===== src/rtl/dilithium_output_sequencer.sv =====
// Splits the Dilithium core's result stream into tagged fields (field id, word index, last flags)
// behind a one-entry output register with valid/ready flow control on both sides.
module dilithium_output_sequencer #(
   parameter int W         = 32,
   parameter int SEC_LEVEL = 2
) (
   input  logic         clk,
   input  logic         rst,
   input  logic         start,
   input  logic [1:0]   mode,
   input  logic [W-1:0] in_data,
   input  logic         in_valid,
   output logic         in_ready,
   output logic [W-1:0] out_data,
   output logic [2:0]   out_field,
   output logic [10:0]  out_idx,
   output logic         out_field_last,
   output logic         out_frame_last,
   output logic         out_valid,
   input  logic         out_ready,
   output logic         busy,
   output logic         mode_err
);

   typedef enum logic [1:0] {
      S_IDLE  = 2'd0,
      S_RUN   = 2'd1,
      S_DRAIN = 2'd2
   } state_t;

   localparam int S1_BITS = (SEC_LEVEL == 2) ? 3072  : (SEC_LEVEL == 3) ? 5120  : 5376;
   localparam int S2_BITS = (SEC_LEVEL == 2) ? 3072  : 6144;
   localparam int T0_BITS = (SEC_LEVEL == 2) ? 13312 : (SEC_LEVEL == 3) ? 19968 : 26624;
   localparam int T1_BITS = (SEC_LEVEL == 2) ? 10240 : (SEC_LEVEL == 3) ? 15360 : 20480;
   localparam int Z_BITS  = (SEC_LEVEL == 2) ? 18432 : (SEC_LEVEL == 3) ? 25600 : 35840;
   localparam int H_BITS  = (SEC_LEVEL == 2) ? 672   : (SEC_LEVEL == 3) ? 488   : 664;

   // Word counts are ceil(bits/W).
   localparam logic [10:0] N_SEED = 11'((256     + W - 1) / W);
   localparam logic [10:0] N_S1   = 11'((S1_BITS + W - 1) / W);
   localparam logic [10:0] N_S2   = 11'((S2_BITS + W - 1) / W);
   localparam logic [10:0] N_T0   = 11'((T0_BITS + W - 1) / W);
   localparam logic [10:0] N_T1   = 11'((T1_BITS + W - 1) / W);
   localparam logic [10:0] N_Z    = 11'((Z_BITS  + W - 1) / W);
   localparam logic [10:0] N_H    = 11'((H_BITS  + W - 1) / W);

   state_t      state;
   logic [1:0]  mode_q;
   logic [2:0]  field_q;
   logic [10:0] idx_q;
   logic [10:0] field_len;
   logic [2:0]  last_field;
   logic        take;
   logic        accept;
   logic        field_end;
   logic        frame_end;

   // Length of the current field and id of the frame's final field for the latched mode.
   always_comb begin
      field_len  = 11'd1;
      last_field = 3'd0;
      case (mode_q)
         2'b00: begin
            last_field = 3'd6;
            case (field_q)
               3'd0, 3'd1, 3'd2: field_len = N_SEED;
               3'd3:             field_len = N_S1;
               3'd4:             field_len = N_S2;
               3'd5:             field_len = N_T0;
               default:          field_len = N_T1;
            endcase
         end
         2'b10: begin
            last_field = 3'd2;
            case (field_q)
               3'd0:    field_len = N_SEED;
               3'd1:    field_len = N_Z;
               default: field_len = N_H;
            endcase
         end
         default: begin
            field_len  = 11'd1;
            last_field = 3'd0;
         end
      endcase
   end

   // in_valid/in_ready and out_valid/out_ready each transfer a word on a cycle where both are high;
   // valid must hold with stable data until it is taken, ready may change freely.
   assign take      = out_valid && out_ready;
   assign in_ready  = (state == S_RUN) && (!out_valid || out_ready);
   assign accept    = in_valid && in_ready;
   assign field_end = (idx_q == field_len - 11'd1);
   assign frame_end = field_end && (field_q == last_field);
   assign busy      = (state != S_IDLE);

   always_ff @(posedge clk or posedge rst) begin
      if (rst) begin
         state          <= S_IDLE;
         mode_q         <= 2'b00;
         field_q        <= 3'd0;
         idx_q          <= 11'd0;
         mode_err       <= 1'b0;
         out_valid      <= 1'b0;
         out_data       <= '0;
         out_field      <= 3'd0;
         out_idx        <= 11'd0;
         out_field_last <= 1'b0;
         out_frame_last <= 1'b0;
      end else begin
         case (state)
            S_IDLE: begin
               if (start) begin
                  if (mode == 2'b11) begin
                     mode_err <= 1'b1;
                  end else begin
                     mode_q   <= mode;
                     field_q  <= 3'd0;
                     idx_q    <= 11'd0;
                     mode_err <= 1'b0;
                     state    <= S_RUN;
                  end
               end
            end
            S_RUN: begin
               if (take) out_valid <= 1'b0;
               // An accept in the same cycle as a take reloads the register, so no bubble appears.
               if (accept) begin
                  out_valid      <= 1'b1;
                  out_data       <= in_data;
                  out_field      <= field_q;
                  out_idx        <= idx_q;
                  out_field_last <= field_end;
                  out_frame_last <= frame_end;
                  if (field_end) begin
                     idx_q   <= 11'd0;
                     field_q <= field_q + 3'd1;
                  end else begin
                     idx_q <= idx_q + 11'd1;
                  end
                  if (frame_end) state <= S_DRAIN;
               end
            end
            S_DRAIN: begin
               if (take) begin
                  out_valid <= 1'b0;
                  state     <= S_IDLE;
               end
            end
            default: state <= S_IDLE;
         endcase
      end
   end

endmodule


===== config.mk =====
export PLATFORM = ihp-sg13g2
export DESIGN_NAME = dilithium_output_sequencer
export DESIGN_NICKNAME = d
export VERILOG_FILES = /design/src/rtl/dilithium_output_sequencer.sv
export SDC_FILE = /design/constraint.sdc
export NUM_CORES = 1
export LEC_CHECK = 0
export BUFFER_PORTS_ARGS = -buffer_cell sg13g2_buf_2
export CAP_MARGIN = 25
export CORE_ASPECT_RATIO = 0.6
export CORE_MARGIN = 24
export CORE_UTILIZATION = 53
export DETAILED_ROUTE_END_ITERATION = 7
export PLACE_DENSITY = 0.93
export SYNTH_ARGS = -nofsm -noshare
export SYNTH_HDL_FRONTEND = slang
export SYNTH_SLANG_ARGS = --single-unit

===== constraint.sdc =====
create_clock -name clk -period 2.5 [get_ports clk]
set_input_delay 0.5 -clock clk [delete_from_list [all_inputs] [get_ports clk]]
set_output_delay 0.5 -clock clk [all_outputs]
set_load 0.01 [all_outputs]

==> results by group, run 1 <==
Min path
  • Hold Path Depth: 2
  • Hold path startpoint: out_idx[3]$_DFFE_PP0P_
  • Hold Path Sink: out_idx[3]$_DFFE_PP0P_
  • Worst Hold Class: reg -> reg

Synth
  • Yosys cell types: 32
  • Seq/Total Area, Yosys: 58.7%
  • Syn Area/Cell: 20.7 sq um
  • Gate Count Post-Synth: 274
  • Synth Register Bits: 68
  • Syn nets: 313
  • Post-synth top area cell: dfrbpq_1
  • Largest cells by area after synthesis: dfrbpq_1, mux2_1, o21ai_1, nand2_1, nor2_1
  • Yosys Warn Count: 1
  • Share of the synthesized area in the top cell type: 58.7%
  • Post-Syn Area: 5670 sq um

GRT
  • Vias in the first global route: 2603
  • Initial antenna violation count: 0
  • Global-route wire length before repair: 18300 um
  • Largest net degree at the start of global routing: 17
  • GR Util All Layers: 7.03%
  • Residual overflow from global routing: 0

Power and ir drop
  • Pwr Total: 0.00383 W
  • Peak supply drop: 0.00325 V
  • Switch Pwr: 0.000959 W
  • Leak pwr: 248 nW
  • Cell-internal power: 0.00287 W
  • Comb pwr share: 25.2%
  • Net Sw Frac: 25.0%
  • Seq pwr share: 53.7%
  • PwrDens: 552 nW/um^2
  • Clock share of power: 21.1%

STA
  • Slew headroom: 81.9%
  • Fin. Hold Viols: 0
  • Final Critical Period: 1.81 ns
  • Setup Viol. Count Final: 0
  • TNS Setup: 0 ns
  • Slew Viols, Final: 0
  • RSZ-0062 raised after global routing: false
  • Fmax: 553 MHz
  • Max-fanout violation count: 1
  • Part of the cycle the worst path needs: 72.4%
  • Hold slack final: 0.287 ns
  • Tightest Pin Transition: 0.454 ns
  • Skew final: 0.00292 ns

Floorplanning
  • Die Height: 128 um
  • # Taps: 0
  • Initial Util: 56.2%
  • Core ar.: 10100 sq um
  • Horiz. Die Dim: 182 um
  • Full die area: 23300 sq um
  • Site row count: 20
  • I/O pins: 91

Clock tree
  • # clock sinks: 68
  • Root Driver: buf_4
  • Post-cts hold buffer count: 0
  • Clock Latency Late Sink: 0.33 ns
  • Num CTS Buffers: 17
  • Post-CTS sizing: 0
  • Clock Pin Slew Worst Setup and Hold Paths: 0.03 ns
  • Clk buf depth: 2
  • # Post-CTS Setup Buffers: 0
  • H-tree level count: 4
  • CTS tree: built

Status
  • Status: finished with violations
  • Failing checks: fanout limit

Placement
  • I/O Buffers: 90
  • Placed cell area: 6490 sq um
  • GPL Wtd Cong: 0.598
  • Post-DP HPWL: 9190 um

Cells and area
  • Ratio of cells with drive above 1 in the final layout: 27.5%
  • Layout area overhead: 22.5%
  • Layout net count: 432
  • N_diodes: 0
  • Filler cell count: 454
  • Post-route cell area: 6950 sq um

Detailed routing
  • WL per Instance: 29.8 um
  • ANT nets after route: 0
  • DR vias: 2448
  • Drt total wl: 12000 um
  • First-pass detailed-route iteration total: 4
  • Max layer used: Metal4
  • Metal3 wire length: 5820 um
  • Detailed-route DRC error count: 0
  • Initial drt markers: 238
  • Vias per std cell: 6.07
  • WL Metal2: 5950 um
  • Metal4 wire length: 253 um

Setup path
  • Worst R2R End: idx_q[7]$_DFFE_PP0P_
  • WP data arrival: 2.00 ns
  • Critical path required time: 2.69 ns
  • Startpoint types: flop
  • Max Fanout on Critical Path: 8
  • Crit end category: flop
  • R2R depth: 8
  • Flop2flop setup slack: 0.69 ns
  • Crit path kind: reg -> reg
  • R2r startpoint: field_q[1]$_DFFE_PP0P_

Job
  • Max Cap Violations: 0
-- logic make-up (layout without fill, tap and decap cells) --
group	count (synthesis)	in the layout	synth area share (%)
buffers and inverters	25	154	4.09
DFF	68	68	58.7
and+or+nand+nor	92	92	14.6
xor gates and xnor gates	10	10	2.56
AOI/OAI and AO/OA	36	36	6.30
muxes	43	43	13.8
-- layout by cell type, fill, tap and decap left out, types with 2 or more instances in the layout --
master,count
a21o_1,4
a21oi_1,6
a221oi_1,2
a22oi_1,3
and2_1,4
and4_1,3
buf_1,22
buf_2,91
buf_8,16
dfrbpq_1,68
inv_1,24
mux2_1,43
nand2_1,20
nand2b_1,7
nand2b_2,2
nand3_1,9
nor2_1,20
nor2b_1,7
nor3_1,5
nor4_1,3
o21ai_1,21
or2_1,3
or3_1,4
xnor2_1,5
xor2_1,5
-- worst max-delay path by stage --
stage | to | slack, ns | cells past startpoint | from
global placement | out_data[16]$_DFFE_PP0P_ | 0.73 | 7 | out_ready
floorplan | field_q[0]$_DFFE_PP0P_ | 0.60 | 1 | rst
CTS | idx_q[5]$_DFFE_PP0P_ | 0.74 | 8 | field_q[1]$_DFFE_PP0P_
detailed placement | out_data[8]$_DFFE_PP0P_ | 0.63 | 7 | out_ready
global route | idx_q[7]$_DFFE_PP0P_ | 0.53 | 8 | field_q[1]$_DFFE_PP0P_
finish | idx_q[7]$_DFFE_PP0P_ | 0.69 | 8 | field_q[1]$_DFFE_PP0P_
-- registers in the layout, summed over array words and instances (netlist names) --
name / count
out_data: 32
mode_err: 1
out_valid: 1
out_field_last: 1
field_q: 3
out_field: 3
idx_q: 11
out_idx: 11
out_frame_last: 1
mode_q: 2
state: 2
-- worst max-delay path, cell delays in order, from the launching register on --
cell and delay, ns:
dfrbpq_1 0.19, buf_1 0.16, nand2b_2 0.17, nor4_1 0.18, nor3_1 0.08, a221oi_1 0.25, nand2_1 0.14, o21ai_1 0.39
nor2_1 0.11
-- metrics by stage --
step	setup WS, ns	instances	util (%)
after global routing	0.532	403	68.9
after CTS	0.739	403	68.9
after floorplan	0.604	274	-
after global placement	0.734	374	64.4
final	0.690	403	68.9
after detailed placement	0.633	374	64.4
-- layer usage --
layer | track usage, % | vias up
Metal1 | - | 1249
Metal2 | 16.6 | 1142
Metal3 | 12.1 | 57
Metal4 | 0 | 0
Metal5 | 0 | -
-- power by group through the flow --
stage,registers [W],clock network (W),logic [W]
global placement,0.00206,0,0.000914
global route,0.00208,0.000864,0.00106
detailed placement,0.00207,0,0.000950
CTS,0.00206,0.000820,0.000967
finish,0.00206,0.000809,0.000967
floorplan,0.00208,0,0.000590
-- Yosys cell counts (all sizes together) --
cell type / count
o21ai: 21
nand2b: 9
buf: 13
a22oi: 3
xnor2: 5
nor4: 3
nand2: 20
dfrbpq: 68
mux2: 43
a21oi: 6
a21o: 4
xor2: 5
or3: 4
nor2b: 7
nand4: 1
or4: 1
nand3b: 1
and3: 2
nor2: 20
or2: 3
a221oi: 2
and2: 4
inv: 12
nand3: 9
nor3: 5
and4: 3
-- layout make-up --
class	instances	area [sq um]	area share, %
Timing Repair Buffer	113	985	14.2
Clock inverter	12	65.3	0.940
Inverter	12	65.3	0.940
Clock buffer	17	392	5.64
Multi-Input combinational cell	181	2110	30.4
Sequential cell	68	3330	47.9
Note: power is estimated with default switching activity, not from simulation.
==> inputs of run 2 (changes only) <==
- CORE_UTILIZATION: 53 -> 48
- PLACE_DENSITY: 0.93 -> 0.89
- clock period: 2.5 -> 1.4 ns (I/O delays scaled with it)
==> results by group, run 2 (same netlist as run 1, synthesis figures left out) <==
Status
  • Status: finished with violations
  • Failing checks: fanout limit, setup timing

Detailed routing
  • First-pass detailed-route iteration total: 4
  • ANT nets after route: 0
  • Drt total wl: 13100 um
  • Metal3 wire length: 6160 um
  • Vias per std cell: 5.95
  • Detailed-route DRC error count: 0
  • WL Metal2: 6620 um
  • Initial drt markers: 158
  • DR vias: 2626
  • Metal4 wire length: 283 um
  • WL per Instance: 29.6 um

STA
  • Final Critical Period: 1.44 ns
  • Worst setup margin: -0.0393 ns
  • RSZ-0062 raised after global routing: true
  • Slew Viols, Final: 0
  • Skew final: 0.0145 ns
  • Part of the cycle the worst path needs: 103%
  • Fmax: 695 MHz
  • Setup Viol. Count Final: 4
  • Slew headroom: 91.1%
  • Fin. Hold Viols: 0
  • Tightest Pin Transition: 0.223 ns
  • Max-fanout violation count: 1

Cells and area
  • Largest regs: out_data (32), idx_q (11), out_idx (11)
  • Layout net count: 470
  • Most common cell after layout, fill and taps aside: buf_2
  • N_diodes: 0
  • Top reg by flops: out_data
  • Most frequent cells in the layout: buf_2, dfrbpq_1, buf_1
  • Ratio of cells with drive above 1 in the final layout: 30.8%
  • Post-Layout Cell Count: 441
  • Max FFs per register: 32
  • Layout area overhead: 35.9%

Clock tree
  • Post-cts hold buffer count: 0
  • H-tree level count: 4
  • Root Driver: buf_8
  • # clock sinks: 68
  • Clock Latency Late Sink: 0.30 ns
  • Num CTS Buffers: 17
  • Clk buf depth: 2
  • CTS tree: built
  • Clock Pin Slew Worst Setup and Hold Paths: 0.03 ns

GRT
  • Gr busiest metal: Metal2
  • Initial antenna violation count: 0
  • Metal4 Resource Use GR: 0%
  • Global-route wire length before repair: 19900 um
  • Residual overflow from global routing: 0
  • GR Util All Layers: 7.18%
  • GR Layer Usage Metal2: 17.2%
  • Vias in the first global route: 2779
  • Metal3 GRT Util: 12.1%
  • Largest net degree at the start of global routing: 17

Floorplanning
  • Core ar.: 11100 sq um
  • Die Height: 132 um
  • Horiz. Die Dim: 188 um
  • Site row count: 21
  • # Taps: 0
  • I/O pins: 91
  • Full die area: 24900 sq um
  • Initial Util: 51.0%

Placement
  • Place WS: -0.107 ns
  • Post-DP HPWL: 9960 um
  • Post-Place Cells: 403
  • GPL Wtd Cong: 0.593
  • I/O Buffers: 90

Setup path
  • Startpoint types: flop
  • Max Fanout on Critical Path: 8
  • Crit path kind: reg -> reg
  • Slowest CP cell: dfrbpq_2
  • Kind of cell adding the most delay to the critical path: simple AND/OR/NAND/NOR gates
  • Worst-path cell chain: buf_1, mux2_1, a22oi_1, or3_1, and4_1, and3_2, buf_2, buf_8, nor3_2, a21o_1
  • Max incr delay on CP: 0.23 ns
  • Critical path required time: 1.58 ns
  • Crit end category: flop
  • WP data arrival: 1.62 ns
  • Flop2flop setup slack: -0.04 ns
  • CP bufs+invs: 3

Power and ir drop
  • PwrDens: 1050 nW/um^2
  • Leak pwr: 279 nW
  • Peak supply drop: 0.0108 V

Job
  • Max Cap Violations: 0

Min path
  • Worst Hold Class: in -> reg
## run 2: cell types whose count changed in the layout (fill, tap and decap cells not counted), moves of 2 or more
cell	delta
buf_16	+16
dfrbpq_1	-4
buf_2	+7
nor3_2	+2
nor4_1	-2
buf_4	+2
dfrbpq_2	+4
buf_1	+26
nor4_2	+2
nor3_1	-2
buf_8	-13
## run 2: cell type report
type / count / area, sq um
clock buffer: 17 / 749
clock inverter: 12 / 65.3
inverter: 12 / 67.1
sequential: 68 / 3340
multi-input combinational: 181 / 2160
fill: 493 / 3410
timing repair buffer: 151 / 1330
## run 2: path summary, 6_finish.rpt
| path | start | endpoint | cells past startpoint |
|---|---|---|---|
| max | field_q[2]$_DFFE_PP0P_ | idx_q[0]$_DFFE_PP0P_ | 10 |
| min | in_data[8] | out_data[8]$_DFFE_PP0P_ | 2 |
| max reg2reg | field_q[2]$_DFFE_PP0P_ | idx_q[0]$_DFFE_PP0P_ | 10 |
| min reg2reg | out_idx[10]$_DFFE_PP0P_ | out_idx[10]$_DFFE_PP0P_ | 2 |
| max in group asynchronous | rst | out_data[25]$_DFFE_PP0P_ | 4 |
| min in group asynchronous | rst | idx_q[0]$_DFFE_PP0P_ | 2 |
## run 2: power by group
| group | switching, W | internal, W |
|---|---|---|
| combinational | 0.000941 | 0.00101 |
| clock | 0.000720 | 0.00173 |
| sequential | 0.000295 | 0.00342 |
| total | 0.00196 | 0.00616 |
## run 2: metrics by stage
step           utilization (%)  hold slack, ns  setup TNS (ns)  area, sq um  total power, W
6_report                  69.3           0.176         -0.0912         7710         0.00812
2_1_floorplan                -           0.288               0         5680         0.00477
3_3_place_gp              60.4           0.272         -0.0361         6720         0.00541
3_5_place_dp              60.4           0.278          -0.991         6720         0.00550
4_1_cts                   68.2           0.147               0         7580         0.00805
5_1_grt                   69.3           0.139           -1.32         7710         0.00848
## run 2: routing by layer
| layer | up-vias | share of wire [%] |
|---|---|---|
| Metal2 | 1238 | 51 |
| Metal4 | 0 | 2.2 |
| Metal5 | - | 0 |
| Metal3 | 65 | 47 |
| Metal1 | 1323 | - |
## run 2: timing repair
action,4_1_cts,5_1_grt
pin swaps,5,12
gates resized for setup,5,14
endpoints found under the setup margin,15,16
setup buffers,5,4
